**config.mk**
```make
export PLATFORM = asap7
export DESIGN_NAME = accum_loop_engine_flat
export DESIGN_NICKNAME = d
export VERILOG_FILES = /design/src/rtl/accum_loop_engine_if.sv /design/src/rtl/accum_loop_engine.sv /design/src/flat_wrapper.sv
export SDC_FILE = /design/constraint.sdc
export NUM_CORES = 1
export LEC_CHECK = 0
export BUFFER_PORTS_ARGS = -buffer_cell BUFx2_ASAP7_75t_R
export CORE_MARGIN = 1.5
export CORE_UTILIZATION = 50
export CORNER = WC
export DETAILED_ROUTE_END_ITERATION = 10
export HOLD_SLACK_MARGIN = 8.0
export PLACE_DENSITY = 0.85
export SKIP_CTS_REPAIR_TIMING = 1
export SLEW_MARGIN = 0
export SYNTH_ARGS = -nofsm -noshare
export SYNTH_HDL_FRONTEND = slang
export SYNTH_SLANG_ARGS = --single-unit
```
**constraint.sdc**
```tcl
# times in ps, capacitances in fF
create_clock -name clock -period 610 [get_ports clock]
set_input_delay 122 -clock clock [delete_from_list [all_inputs] [get_ports clock]]
set_output_delay 122 -clock clock [all_outputs]
set_load 3 [all_outputs]
```
**src/rtl/accum_loop_engine_if.sv**
```systemverilog
// Sequencer-to-engine bundle: launch request, operands, status and result registers.
interface accum_loop_engine_if #(
  parameter int WIDTH     = 8,
  parameter int CNT_WIDTH = 8
);
  logic                   start;
  logic [WIDTH-1:0]       yIn;
  logic [CNT_WIDTH-1:0]   limit;
  logic                   busy;
  logic                   done;
  logic                   overflow;
  logic [CNT_WIDTH:0]     outRegI;
  logic [WIDTH-1:0]       outRegX;
  logic [WIDTH-1:0]       outRegY;

  modport master (
    output start, yIn, limit,
    input  busy, done, overflow, outRegI, outRegX, outRegY
  );

  modport slave (
    input  start, yIn, limit,
    output busy, done, overflow, outRegI, outRegX, outRegY
  );
endinterface

```
**src/rtl/accum_loop_engine.sv**
```systemverilog
// Runs x=0; for (i=0; i<=limit; i++) x+=y; then clears y if x<0 else clears x.
// done pulses 2*limit+4 edges after start is taken; start is ignored while busy.
module accum_loop_engine #(
  parameter int WIDTH     = 8,
  parameter int CNT_WIDTH = 8
) (
  input  logic                clock,
  input  logic                reset,
  accum_loop_engine_if.slave  bus
);

  typedef enum logic [2:0] {
    S_IDLE  = 3'd0,
    S_INIT  = 3'd1,
    S_ACCUM = 3'd2,
    S_CHECK = 3'd3,
    S_CLRY  = 3'd4,
    S_CLRX  = 3'd5,
    S_DONE  = 3'd6
  } state_t;

  state_t               state;
  state_t               state_nxt;
  logic [CNT_WIDTH:0]   i_reg;
  logic [WIDTH-1:0]     x_reg;
  logic [WIDTH-1:0]     y_reg;
  logic [CNT_WIDTH-1:0] lim_reg;
  logic                 ovf_reg;

  logic [WIDTH-1:0]     sum;
  logic                 add_ovf;
  logic                 loop_more;

  assign sum       = x_reg + y_reg;
  // Same-sign operands whose sum flips sign have overflowed in two's complement.
  assign add_ovf   = (x_reg[WIDTH-1] == y_reg[WIDTH-1]) && (sum[WIDTH-1] != x_reg[WIDTH-1]);
  assign loop_more = (i_reg <= {1'b0, lim_reg});

  always_comb begin
    state_nxt = state;
    case (state)
      S_IDLE:  state_nxt = bus.start ? S_INIT : S_IDLE;
      S_INIT:  state_nxt = S_ACCUM;
      S_ACCUM: state_nxt = S_CHECK;
      S_CHECK: begin
        if (loop_more)
          state_nxt = S_ACCUM;
        else if (x_reg[WIDTH-1])
          state_nxt = S_CLRY;
        else
          state_nxt = S_CLRX;
      end
      S_CLRY:  state_nxt = S_DONE;
      S_CLRX:  state_nxt = S_DONE;
      S_DONE:  state_nxt = S_IDLE;
      default: state_nxt = S_IDLE;
    endcase
  end

  always_ff @(posedge clock) begin
    if (!reset) begin
      state   <= S_IDLE;
      i_reg   <= '0;
      x_reg   <= '0;
      y_reg   <= '0;
      lim_reg <= '0;
      ovf_reg <= 1'b0;
    end else begin
      state <= state_nxt;
      case (state)
        S_INIT: begin
          i_reg   <= '0;
          x_reg   <= '0;
          y_reg   <= bus.yIn;
          lim_reg <= bus.limit;
          ovf_reg <= 1'b0;
        end
        S_ACCUM: begin
          x_reg   <= sum;
          i_reg   <= i_reg + 1'b1;
          ovf_reg <= ovf_reg | add_ovf;
        end
        S_CLRY:  y_reg <= '0;
        S_CLRX:  x_reg <= '0;
        default: ;
      endcase
    end
  end

  assign bus.busy     = (state != S_IDLE);
  assign bus.done     = (state == S_DONE);
  assign bus.overflow = ovf_reg;
  assign bus.outRegI  = i_reg;
  assign bus.outRegX  = x_reg;
  assign bus.outRegY  = y_reg;

endmodule

```
**src/flat_wrapper.sv**
```systemverilog
// flat-port wrapper written by rule: the top's interface ports become plain ports
module accum_loop_engine_flat 
#(
  parameter int WIDTH     = 8,
  parameter int CNT_WIDTH = 8
)
  (clock, reset, bus_start, bus_yIn, bus_limit, bus_busy, bus_done, bus_overflow, bus_outRegI, bus_outRegX, bus_outRegY);
  accum_loop_engine_if #(.WIDTH(WIDTH), .CNT_WIDTH(CNT_WIDTH)) bus_i ();
  input  logic clock;
  input  logic reset;
  input wire logic [$bits(bus_i.start)-1:0] bus_start;
  input wire logic [$bits(bus_i.yIn)-1:0] bus_yIn;
  input wire logic [$bits(bus_i.limit)-1:0] bus_limit;
  output wire logic [$bits(bus_i.busy)-1:0] bus_busy;
  output wire logic [$bits(bus_i.done)-1:0] bus_done;
  output wire logic [$bits(bus_i.overflow)-1:0] bus_overflow;
  output wire logic [$bits(bus_i.outRegI)-1:0] bus_outRegI;
  output wire logic [$bits(bus_i.outRegX)-1:0] bus_outRegX;
  output wire logic [$bits(bus_i.outRegY)-1:0] bus_outRegY;
  assign bus_i.start = bus_start;
  assign bus_i.yIn = bus_yIn;
  assign bus_i.limit = bus_limit;
  assign bus_busy = bus_i.busy;
  assign bus_done = bus_i.done;
  assign bus_overflow = bus_i.overflow;
  assign bus_outRegI = bus_i.outRegI;
  assign bus_outRegX = bus_i.outRegX;
  assign bus_outRegY = bus_i.outRegY;
  accum_loop_engine #(.WIDTH(WIDTH), .CNT_WIDTH(CNT_WIDTH)) u_core (.clock(clock), .reset(reset), .bus(bus_i));
endmodule
```
Word level (Yosys, flattened, before mapping)

Index checks and enable logic that the tools add are counted.

Bitwise logic cells: 1
$mul: 0
Shift operators: 0
$add $sub $neg: 2
$lt $le $gt $ge: 1
Equal/unequal tests: 8
Muxes and demuxes: 8
Reduce and logical (&&, ||, !) cells: 8
Div/mod/pow operators: 0

Operator list:

| cell                                                 | count |
|---|---|
| one-hot mux 8 bit (2 select lines)                   | 2 |
| one-hot mux 9 bit (2 select lines)                   | 1 |
| one-hot mux 3 bit (5 select lines)                   | 1 |
| adder 9 x 1 -> 9 bit (second input constant)         | 1 |
| equality test 3 bit (second input constant)          | 3 |
| less-or-equal comparator 9 x 8 -> 1 bit              | 1 |
| adder 8 bit                                          | 1 |
| equality test 3 x 2 -> 1 bit (second input constant) | 2 |
| nonzero test 2 bit                                   | 3 |
| OR reduction 2 bit                                   | 2 |
| equality test 3 x 1 -> 1 bit (second input constant) | 1 |
| zero test 3 bit                                      | 1 |
| two-way mux 3 bit                                    | 1 |
| nonzero test 3 bit                                   | 1 |
| two-way mux 1 bit                                    | 2 |
| one-hot mux 1 bit (2 select lines)                   | 1 |
| equality test 1 bit                                  | 1 |
| logical AND 1 bit                                    | 1 |
| != test 1 bit                                        | 1 |
| bitwise OR 1 bit                                     | 1 |

Bits in read-only memories: 0
Output and inout port bits: 28
Latch bits: 0
Memory bits (writable): 0
Memories kept: 0
Register bits: 37

Logic depth before layout (Yosys ltp)

Gate-level depths: netlist of the first run.

Depth in word-level cells: 5
Depth in mapped cells: 9
Mapped depth without buffers: 9

Least setup slack after synthesis of the first run

Ideal clock, no wire load.

Path kind: flip-flop to flip-flop
Start: register u_core.y_reg[1], in the netlist u_core.bus.outRegY[1]
End: register u_core.x_reg[6], in the netlist u_core.bus.outRegX[6]
Arrival: 456.7 ps
Path slack: 125.1 ps
Buffers on the path: 0
Setup time: 28.2 ps
Period minus slack after synthesis: 484.9 ps
Cell stages (with the launch flop): 10
Cells stage by stage: DFFHQNx1 > OA222x2 > NOR3x2 > INVx1 > FAx1 > MAJx2 > MAJx2 > XNOR2x2 > AND4x1 > OR3x1

Cells in the longest elaborated chain, start to end: 2

RTL lines:

| what                               | line                    | source |
|---|---|---|
| from (decl)                        | accum_loop_engine.sv:26 | `logic [WIDTH-1:0] y_reg;` |
| from (signal assigned)             | accum_loop_engine.sv:74 | `y_reg <= bus.yIn;` |
| adder 8 bit                        | accum_loop_engine.sv:34 | `assign sum = x_reg + y_reg;` |
| one-hot mux 8 bit (2 select lines) | accum_loop_engine.sv:70 | `case (state)` |
| to (signal assigned)               | accum_loop_engine.sv:79 | `x_reg <= sum;` |
| to (decl)                          | accum_loop_engine.sv:25 | `logic [WIDTH-1:0] x_reg;` |

No other way between the ends.
A chain may end at the register's enable or synchronous reset.

Final worst setup path of the first run

Ends and elaborated chain as after synthesis.

==> summary.md, run 1 <==
| Metric | Value |
|---|---|
| Outcome | completed |
| Overflow after GRT | 0 |
| Ports | between 40 and 50 |
| Largest net degree at the start of global routing | 32 |
| Slew headroom | a little under a fifth |
| Die Area | between 100 and 150 sq um |
| Remaining DRCs | 0 |
| DR vias/cell | 6.56 |
| Synthesized Nets | 297 |
| Final Wtd Congestion | around 0.56 |
| Commonest non-fill, non-tap cell in the layout | BUFx2 |
| Area Growth Syn to Fin | 11.8% |
| Antenna-violating nets left | 0 |
| TritonCTS clock tree | done |
| Register bit count reported by yosys | 37 |
| Hpwl dp | slightly below 500 microns |
| Clock sink count | 37 |
| Sw Ratio | slightly below 30% |
| Lkg Pwr | slightly above 500 nW |
| Starting Density | between 50% and 60% |
| Setup CP Type | flip-flop to flip-flop |
| Hold Crit Class | input pin to flip-flop |
| Synthesized area | between 30 and 40 sq um |
| Nets | approximately 330 |
| H-tree Lvls | 2 |
| Clk pwr share | 24.3% |
| Crit path DAT | approximately 570 ps |
| Vias | between 2000 and 2500 |
| Fin. Hold Viols | 0 |
| Reg2Reg Depth | 9 |
| Proportion of layout cells with a drive suffix above 1 | 43.8% |
| Period utilisation layout | between 80 and 90% |
| FF-to-FF Start | u_core.bus.outRegY[1] |
| Fin. max-slew vios | 0 |
| Hold depth | 2 |
| Clock Pin Slew Worst Setup and Hold Paths | approximately 54 ps |
| Cell variety after synth | 34 |
| Seq/Total Area, Yosys | 32.5% |
| Clk buf depth | 2 |
| WHS Endpoint | u_core.lim_reg[0] |
| Hold Crit Start | bus_limit[0] |
| Drt total wl | 628 microns |
| Pre-antenna DRT Iters | 3 |
| Crit. End Element | flip-flop |
| Fmax | about 2000 MHz |
| Critical Path RT | about 670 ps |
| # diodes | 0 |
| Flop2flop setup slack | between 90 and 100 ps |
| First-pass GRT wire length | slightly above 1000 microns |
| Iter 0 DRT Violations | 54 |
| R2R Path End | u_core.bus.outRegX[6] |
| Cell row count | 29 |
| Max reg flops | 9 |
| Syn avg cell area | 0.120 sq um |
| VDD IR max | 0.772 mV |
| Combined area of the multi-input logic cells | roughly 19 sq um |
| Post-Route Utilization | 58.5% |
| Clk_skew | roughly 7.5 ps |
| Power Internal | roughly 0.085 mW |
| Fill cells | 348 |
| Sequential Power Share | between 50% and 60% |
| Drt wl/cell | 1.72 microns |
| Num CTS Buffers | 5 |
| IO buf count | 46 |
| Combinational group share of total power | 22.5% |
| TNS Setup | 0 ps |
| Most frequent cells in the layout | 54 x BUFx2, 37 x DFFHQNx1, 35 x INVx1 |
| Max-Cap Viols | 0 |
| GRT Util Overall | roughly 6.3% |
| Die height | around 11 microns |
| Ys Warns | 1 |
| Clock Latency Late Sink | approximately 79 ps |
| Syn Inst Count | around 280 |
| Crit path max fanout | 5 |
| Sequential cell area | between 10 and 15 sq um |
| Final setup viols | 0 |
| Slew @ Worst Pin | roughly 260 ps |
| Hold Slack | between 80 and 90 ps |
| Die width | about 11 microns |
| RSZ-0062 raised after global routing | false |
| Core Footprint | between 60 and 70 sq um |
| Pwr Density | ~3300 mW/mm^2 |
| Clk root buf | BUFx2 |
| Net switching power | ~0.036 mW |
| Vias in the first global route | 2266 |
| Critical Path Start Type | flip-flop |
| Minimum clock period | roughly 510 ps |
==> cells by family after synthesis <==
kind of cell             share of synthesized area, %
AND/OR/NAND/NOR                                  24.9
XOR/XNOR                                         6.37
buffers and inverters                            10.9
AO/OA/AOI/OAI                                    22.2
adder cells (fa/ha/maj)                          3.20
flip-flops                                       32.5
==> per-stage QoR <==
step	setup slack (ps)	instance area (sq um)	total power, mW	instances
after floorplan	125	33.2	0.0903	276
after global placement	117	36.5	0.0934	358
after detailed placement	108	36.5	0.0937	358
after CTS	99.0	37.1	0.121	366
after global routing	79.0	37.1	0.124	366
final	98.5	37.1	0.121	366
==> area by class of cell <==
class	count	share of cell area [%]
inverter	38	4.60
multi-input combinational	177	50.7
tap	58	4.56
clock inverter	1	0.196
timing repair buffer	48	9.43
clock buffer	7	1.49
sequential	37	29.1
==> per-layer routing <==
metal	global-route usage [%]	share of wire [%]	routed length (microns)
M2	13.5	38	239
M3	12.6	49	305
M4	1.72	7.5	47
M5	2.88	5.9	37
M6	0	0	0
M7	0	0	0
==> cells in the mapped netlist <==
library cell  number  area share, %
OAI21x1            5            1.8
AO32x1             4            1.4
AND4x2             1           0.35
OA211x2           14            4.9
NAND2x1            8            2.1
INVx2              3           0.53
XNOR2x2           10            4.8
OR3x1              6            1.6
OA222x2            1           0.53
OA21x2             9            2.8
XOR2x1             2            1.1
FAx1               2            1.2
INVx1             35            4.6
BUFx2             17            3.7
AND2x2            22            5.8
AND3x1            15            4.0
BUFx3              6            1.6
BUFx6f             1           0.44
AND5x1             5            1.8
MAJx2              5            2.0
AO22x1             4            1.6
NOR3x2             1           0.88
AO31x2             1           0.70
DFFHQNx1          37             32
AOI21x1            3            1.1
AND4x1             2           0.61
AOI22x1            1           0.44
XOR2x2             1           0.48
AO221x1            1           0.44
NOR2x1            16            4.2
AO21x1            25            6.6
OR5x2              1           0.40
OR4x1              2           0.61
OR2x2             10            2.6
==> how the worst max path moves through the flow <==
stage,startpoint,to,slack (ps),cells past startpoint
2_1_floorplan,u_core.bus.outRegY[1],u_core.bus.outRegX[6],125,9
3_5_place_dp,u_core.bus.outRegY[1],u_core.bus.outRegX[6],108,9
4_1_cts,u_core.bus.outRegY[1],u_core.bus.outRegX[6],99,9
5_1_grt,u_core.bus.outRegY[1],u_core.bus.outRegX[6],79,9
3_3_place_gp,u_core.bus.outRegY[1],u_core.bus.outRegX[6],117,9
6_report,u_core.bus.outRegY[1],u_core.bus.outRegX[6],99,9
==> worst max-delay path: stages (launching register included) <==
cell      delay (ps)
DFFHQNx1         117
OA222x2           72
NOR3x2            25
INVx1             23
FAx1              39
MAJx2             55
MAJx2             43
XNOR2x2           46
AND4x1            45
OR3x1             25
==> power by group through the flow <==
| stage | Sequential [mW] | Clock [mW] | Combinational (mW) |
|---|---|---|---|
| floorplan | 0.0658 | 0 | 0.0245 |
| global placement | 0.0665 | 0 | 0.0269 |
| detailed placement | 0.0665 | 0 | 0.0272 |
| CTS | 0.0641 | 0.0296 | 0.0273 |
| global route | 0.0644 | 0.0313 | 0.0287 |
| finish | 0.0641 | 0.0294 | 0.0272 |
Power figures use the tool's default switching activity.
==> run 2, diff against run 1 <==
clock period = 510 ps   (was 610 ps; I/O delays follow)
==> run 2 against run 1 <==
Effect of this change:
- critical endpoint unchanged
- via count is 2.4% higher
- first-iteration DRC count is 31% higher
- highest routed layer unchanged
- flip-flop and latch count stayed put
- sequential power is 19% higher
- clock power is 13% higher
- routed wire length is 2.9% higher
- worst hold slack worse by 18 ps
- register-to-register slack worse by 81 ps
- critical path depth stayed put
- combinational power is 23% higher
==> summary.md, run 2 (synthesis results as in run 1) <==
| Metric | Value |
|---|---|
| Ports | 47 (unchanged) |
| Overflow after GRT | 0 (unchanged) |
| Antenna-violating nets left | 0 (unchanged) |
| Vias | 2458 (was 2401) |
| Crit. End Element | flip-flop (unchanged) |
| Overall power | 0.143 mW (was 0.121 mW) |
| M2 Track Usage GR | 14.2% (was 13.5%) |
| Slew @ Worst Pin | 254 ps (was 261 ps) |
| Wl on M2 | 245 microns (was 239 microns) |
| GRT Util Overall | 6.54% (was 6.32%) |
| Die width | 11.2 microns (unchanged) |
| Clk_skew | 7.67 ps (was 7.50 ps) |
| Max reg flops | 9 (unchanged) |
| RSZ-0062 raised after global routing | false (unchanged) |
| CP dominant cell by count | MAJx2 (unchanged) |
| Fin. max-slew vios | 0 (unchanged) |
| Post-Route Utilization | 59.1% (was 58.5%) |
| Hold Crit Class | input pin to flip-flop (unchanged) |
| TritonCTS clock tree | done (unchanged) |
| IO buf count | 46 (unchanged) |
| Design Area, Final | 37.5 sq um (was 37.1 sq um) |
| Fin. Hold Viols | 0 (unchanged) |
| DR vias/cell | 6.61 (was 6.56) |
| Slew headroom | 20.8% (was 18.6%) |
| Lkg Pwr | 514 nW (was 506 nW) |
| First-pass GRT wire length | 1050 microns (was 1040 microns) |
| Starting Density | 52.4% (unchanged) |
| Largest net degree at the start of global routing | 33 (was 32) |
| Crit path DAT | 552 ps (was 570 ps) |
| Placed cell area | 36.9 sq um (was 36.5 sq um) |
| Num CTS Buffers | 5 (unchanged) |
| Area Growth Syn to Fin | 13.0% (was 11.8%) |
| Clk root buf | BUFx2 (unchanged) |
| Vias in the first global route | 2260 (was 2266) |
| Die height | 11.2 microns (unchanged) |
| Final Wtd Congestion | 0.541 (was 0.561) |
| Period utilisation layout | 96.6% (was 83.8%) |
| TNS Setup | 0 ps (unchanged) |
| M4 wire length | 54 microns (was 47 microns) |
| Clock Pin Slew Worst Setup and Hold Paths | 50 ps (was 54 ps) |
| Critical Path Start Type | flip-flop (unchanged) |
| Proportion of layout cells with a drive suffix above 1 | 44.9% (was 43.8%) |
| Clk buf depth | 2 (unchanged) |
| Clock sink count | 37 (unchanged) |
| Max-Cap Viols | 0 (unchanged) |
| Commonest non-fill, non-tap cell in the layout | BUFx2 (unchanged) |
| Iter 0 DRT Violations | 71 (was 54) |
| Crit path max fanout | 5 (unchanged) |
| Drt wl/cell | 1.74 microns (was 1.72 microns) |
| M3 WL post-DR | 314 microns (was 305 microns) |
| Hpwl dp | 497 microns (was 484 microns) |
| Clock Latency Late Sink | 78 ps (was 79 ps) |
| Slowest CP cell | DFFHQNx1 (unchanged) |
| Die Area | 124 sq um (unchanged) |
| Hold Slack | 66.2 ps (was 84.2 ps) |
| M3 Use GR | 13.1% (was 12.6%) |
| Remaining DRCs | 0 (unchanged) |
| Drt total wl | 646 microns (was 628 microns) |
| Cell row count | 29 (unchanged) |
| Minimum clock period | 492 ps (was 511 ps) |
| H-tree Lvls | 2 (unchanged) |
| # diodes | 0 (unchanged) |
| M4 usage | 1.88% (was 1.72%) |
| CP cell instances | OA222x2, NOR3x2, INVx1, FAx1, MAJx2, MAJx2, XNOR2x2, AND4x1, OR3x1 (unchanged) |
| Most Used Layer, Global Route | M2 (unchanged) |
| Pre-antenna DRT Iters | 3 (unchanged) |
| VDD IR max | 1.14 mV (was 0.772 mV) |
| Most frequent cells in the layout | 62 x BUFx2, 37 x DFFHQNx1, 35 x INVx1 (was 54 x BUFx2, 37 x DFFHQNx1, 35 x INVx1) |
| Core Footprint | 63.4 sq um (unchanged) |
| Fmax | 2030 MHz (was 1960 MHz) |
| Outcome | completed (unchanged) |
| Nets | 334 (was 328) |
| Setup CP Type | flip-flop to flip-flop (unchanged) |
| Final setup viols | 0 (unchanged) |
| Max incr delay on CP | 103 ps (was 117 ps) |
| Pwr Density | 3810 mW/mm^2 (was 3250 mW/mm^2) |
| Critical Path RT | 569 ps (was 668 ps) |
## run 2: layout make-up
type | instances | area, sq um
tap | 58 | 1.69
fill | 360 | 25.9
timing repair buffer | 54 | 3.94
clock buffer | 8 | 0.583
sequential | 37 | 10.8
multi-input combinational | 177 | 18.8
inverter | 38 | 1.71
## run 2: final timing paths
kind                         startpoint                    end  slack [ps]  cells after the start
setup / recovery  u_core.bus.outRegX[2]  u_core.bus.outRegX[6]          18                      9
hold / removal             bus_limit[1]      u_core.lim_reg[1]          66                      2
setup reg to reg  u_core.bus.outRegX[2]  u_core.bus.outRegX[6]          18                      9
hold reg to reg     u_core.bus.overflow    u_core.bus.overflow         101                      2
## run 2: critical path, delay by kind of cell, from the launching register on
| family | cells | cell delay, ps |
|---|---|---|
| fa+ha+maj | 3 | 138 |
| compound gates | 1 | 67 |
| flops | 1 | 103 |
| simple gates | 3 | 97 |
| buf+inv | 1 | 23 |
| xor+xnor | 1 | 47 |
## run 2: stage by stage
step                      instances  setup WS (ps)
after global placement          364           34.0
after global routing            372          0.387
after detailed placement        364           23.4
after CTS                       372           18.7
after floorplan                 276           25.1
final                           372           17.6
## run 2: power breakdown
group	internal, mW	switching, mW
clock	0.0123	0.0209
combinational	0.0167	0.0163
sequential	0.0720	0.00420
## run 2: routing by layer
metal / part of all wire [%] / vias up
M7: 0 / -
M6: 0 / 0
M5: 5.0 / 0
M4: 8.4 / 39
M3: 49 / 138
M2: 38 / 1294
M1: - / 987
==> run 3, diff against run 2 <==
ABC_AREA = 1   (was default)
CORE_UTILIZATION = 40   (was 50)
PLACE_DENSITY = 0.73   (was 0.85)
==> run 3 against run 2 <==
Effect of this change:
- flip-flop and latch count did not move
- sequential share of layout area fell by 1.7 points
- clock power rose by 81%
- combinational power rose by 14%
- largest cell class unchanged
- setup slack improved by 57 ps
- routed wire length fell by 1.4%
- global-route usage fell by 1.2 points
- via count fell by 2.1%
- register-to-register slack improved by 57 ps
- clock-buffer cell count did not move
- non-clock buffer count fell by 6
==> summary.md, run 3 <==
| Metric | Value |
|---|---|
| First-pass GRT wire length | 1060 microns (was 1050 microns) |
| Ys Warns | 1 (unchanged) |
| Hold Crit Class | input pin to flip-flop (unchanged) |
| Synthesized area | 34.2 sq um (was 33.2 sq um) |
| Cell row count | 33 (was 29) |
| IO buf count | 46 (unchanged) |
| Area Growth Syn to Fin | 16.6% (was 13.0%) |
| Fill cells | 453 (was 360) |
| Proportion of layout cells with a drive suffix above 1 | 37.5% (was 44.9%) |
| List of most frequent post-synthesis cells | 42 x INVx1, 37 x DFFHQNx1, 29 x NAND2x1 (was 37 x DFFHQNx1, 35 x INVx1, 25 x AO21x1) |
| Die height | 12.2 microns (was 11.2 microns) |
| Final worst setup slack | 74.6 ps (was 17.6 ps) |
| Buffers & Inverters on Critical Path | 1 (unchanged) |
| Post-synthesis async set-or-reset flop share | 0% (unchanged) |
| Fmax | 2300 MHz (was 2030 MHz) |
| Most frequent cell after synthesis | INVx1 (was DFFHQNx1) |
| Setup CP Type | flip-flop to flip-flop (unchanged) |
| Overall power | 0.174 mW (was 0.143 mW) |
| Clock sink count | 37 (unchanged) |
| TritonCTS clock tree | done (unchanged) |
| Max-Cap Viols | 0 (unchanged) |
| Starting Density | 41.6% (was 52.4%) |
| Register bit count reported by yosys | 37 (unchanged) |
| CP dominant cell by count | AOI21x1 (was MAJx2) |
| Outcome | completed (unchanged) |
| Hold Slack | 45.4 ps (was 66.2 ps) |
| RSZ-0062 raised after global routing | false (unchanged) |
| Syn avg cell area | 0.119 sq um (was 0.120 sq um) |
| Overflow after GRT | 0 (unchanged) |
| Synthesized Nets | 308 (was 297) |
| Dominant synthesized flop cell | DFFHQNx1 (unchanged) |
| Antenna-violating nets left | 0 (unchanged) |
| Fin. max-slew vios | 0 (unchanged) |
| Cell variety after synth | 33 (was 34) |
| Clk buf depth | 2 (unchanged) |
| Die width | 12.2 microns (was 11.2 microns) |
| Slew headroom | 53.0% (was 20.8%) |
| Clock Pin Slew Worst Setup and Hold Paths | 62 ps (was 50 ps) |
| Vias in the first global route | 2309 (was 2260) |
| Top post-synthesis cells by area | DFFHQNx1 32%, NAND2x1 7.4%, AOI21x1 6.8%, NOR2x1 6.6%, OA21x2 6.3% (was DFFHQNx1 32%, AO21x1 6.6%, AND2x2 5.8%, OA211x2 4.9%, XNOR2x2 4.8%) |
| # diodes | 0 (unchanged) |
| Pre-antenna DRT Iters | 2 (was 3) |
| Critical Path Start Type | flip-flop (unchanged) |
| Drt wl/cell | 1.60 microns (was 1.74 microns) |
| Nets | 351 (was 334) |
| Critical Path RT | 567 ps (was 569 ps) |
| H-tree Lvls | 2 (unchanged) |
| Drt total wl | 637 microns (was 646 microns) |
| Pwr Density | 4370 mW/mm^2 (was 3810 mW/mm^2) |
| Post-synth top area cell | DFFHQNx1 (unchanged) |
| Post-synth top area share | 31.5% (was 32.5%) |
| Slowest CP cell | DFFHQNx1 (unchanged) |
| Seq/Total Area, Yosys | 31.5% (was 32.5%) |
| Crit path DAT | 492 ps (was 552 ps) |
| Max incr delay on CP | 111 ps (was 103 ps) |
| Clk_skew | 9.82 ps (was 7.67 ps) |
| GRT Util Overall | 5.35% (was 6.54%) |
| Num CTS Buffers | 5 (unchanged) |
| Place WS | 84.8 ps (was 23.4 ps) |
| Minimum clock period | 435 ps (was 492 ps) |
| DR vias/cell | 6.06 (was 6.61) |
| Die Area | 150 sq um (was 124 sq um) |
| Slew @ Worst Pin | 151 ps (was 254 ps) |
| TNS Setup | 0 ps (unchanged) |
| Commonest non-fill, non-tap cell in the layout | BUFx2 (unchanged) |
| Ports | 47 (unchanged) |
| Remaining DRCs | 0 (unchanged) |
| Final setup viols | 0 (unchanged) |
| Design Area, Final | 39.9 sq um (was 37.5 sq um) |
| Clock Latency Late Sink | 82 ps (was 78 ps) |
| Placed cell area | 38.7 sq um (was 36.9 sq um) |
| Crit. End Element | flip-flop (unchanged) |
| Core Footprint | 82.3 sq um (was 63.4 sq um) |
| Max reg flops | 9 (unchanged) |
| CP cell instances | INVx1, OA21x2, AOI21x1, FAx1, NAND2x1, AO21x1, AOI21x1, OAI21x1, AOI21x1 (was OA222x2, NOR3x2, INVx1, FAx1, MAJx2, MAJx2, XNOR2x2, AND4x1, OR3x1) |
| Hpwl dp | 506 microns (was 497 microns) |
| Crit path max fanout | 4 (was 5) |
| Period utilisation layout | 85.4% (was 96.6%) |
| CP delay by family, top | compound AO/OA/AOI/OAI gates (was adder cells) |
| Clk root buf | BUFx2 (unchanged) |
| Final Wtd Congestion | 0.537 (was 0.541) |
| Fin. Hold Viols | 0 (unchanged) |
| VDD IR max | 1.57 mV (was 1.14 mV) |
| Most frequent cells in the layout | 53 x BUFx2, 42 x INVx1, 37 x DFFHQNx1 (was 62 x BUFx2, 37 x DFFHQNx1, 35 x INVx1) |
| Vias | 2407 (was 2458) |
| Largest net degree at the start of global routing | 19 (was 33) |
| Syn Inst Count | 287 (was 276) |
| Iter 0 DRT Violations | 44 (was 71) |
| Lkg Pwr | 537 nW (was 514 nW) |
[run 3: changes by cell type after synthesis, moves of 6 or more]
cell	previous run	this run
AND3x1	15	6
AOI21x1	3	20
AO22x1	4	10
OR2x2	10	1
INVx1	35	42
BUFx2	17	10
NAND2x1	8	29
AO21x1	25	12
AND2x2	22	16
OAI21x1	5	11
OA21x2	9	21
NOR2x1	16	26
OA211x2	14	5
[run 3: layout make-up]
class / count / area (sq um) / share of cell area (%)
sequential: 37 / 10.8 / 27.0
inverter: 50 / 2.41 / 6.03
clock buffer: 8 / 1.21 / 3.03
tap: 66 / 1.92 / 4.82
timing repair buffer: 48 / 3.50 / 8.77
multi-input combinational: 188 / 20.1 / 50.3
[run 3: final timing paths]
| check | from | cells after the start | slack (ps) | end |
|---|---|---|---|---|
| worst max-delay path | u_core.bus.outRegX[1] | 9 | 75 | u_core.bus.outRegX[6] |
| worst min-delay path | bus_limit[2] | 2 | 45 | u_core.lim_reg[2] |
| worst max register to register | u_core.bus.outRegX[1] | 9 | 75 | u_core.bus.outRegX[6] |
| worst min register to register | u_core.state[2] | 1 | 101 | u_core.state[2] |
[run 3: cells by family after synthesis]
kind of cell / count (synthesis) / synth area share (%)
AOI/OAI and AO/OA: 82 / 26.6
buffers and inverters: 62 / 9.84
and+or+nand+nor: 92 / 25.3
DFF: 37 / 31.5
xor gates and xnor gates: 11 / 5.16
adders and majority gates: 3 / 1.58
[run 3: per-stage QoR]
stage | std cells | util [%]
final | 397 | 48.5
after floorplan | 287 | -
after CTS | 397 | 48.5
after detailed placement | 389 | 47.0
after global routing | 397 | 48.5
after global placement | 389 | 47.0
[run 3: per-layer routing]
layer | up-vias | routed length (microns) | track usage [%] | part of all wire (%)
M1 | 1001 | - | - | -
M2 | 1262 | 256 | 11.5 | 40
M3 | 119 | 293 | 10.5 | 46
M4 | 25 | 60 | 2.53 | 9.4
M5 | 0 | 26 | 1.48 | 4.1
M6 | 0 | 0 | 0 | 0
M7 | - | 0 | 0 | 0
[run 3: report_power, final]
group	switching [mW]	leakage, nW	internal (mW)
sequential	0.00357	96.1	0.0725
combinational	0.0207	418	0.0169
clock	0.0240	23.1	0.0361
total	0.0483	537	0.125
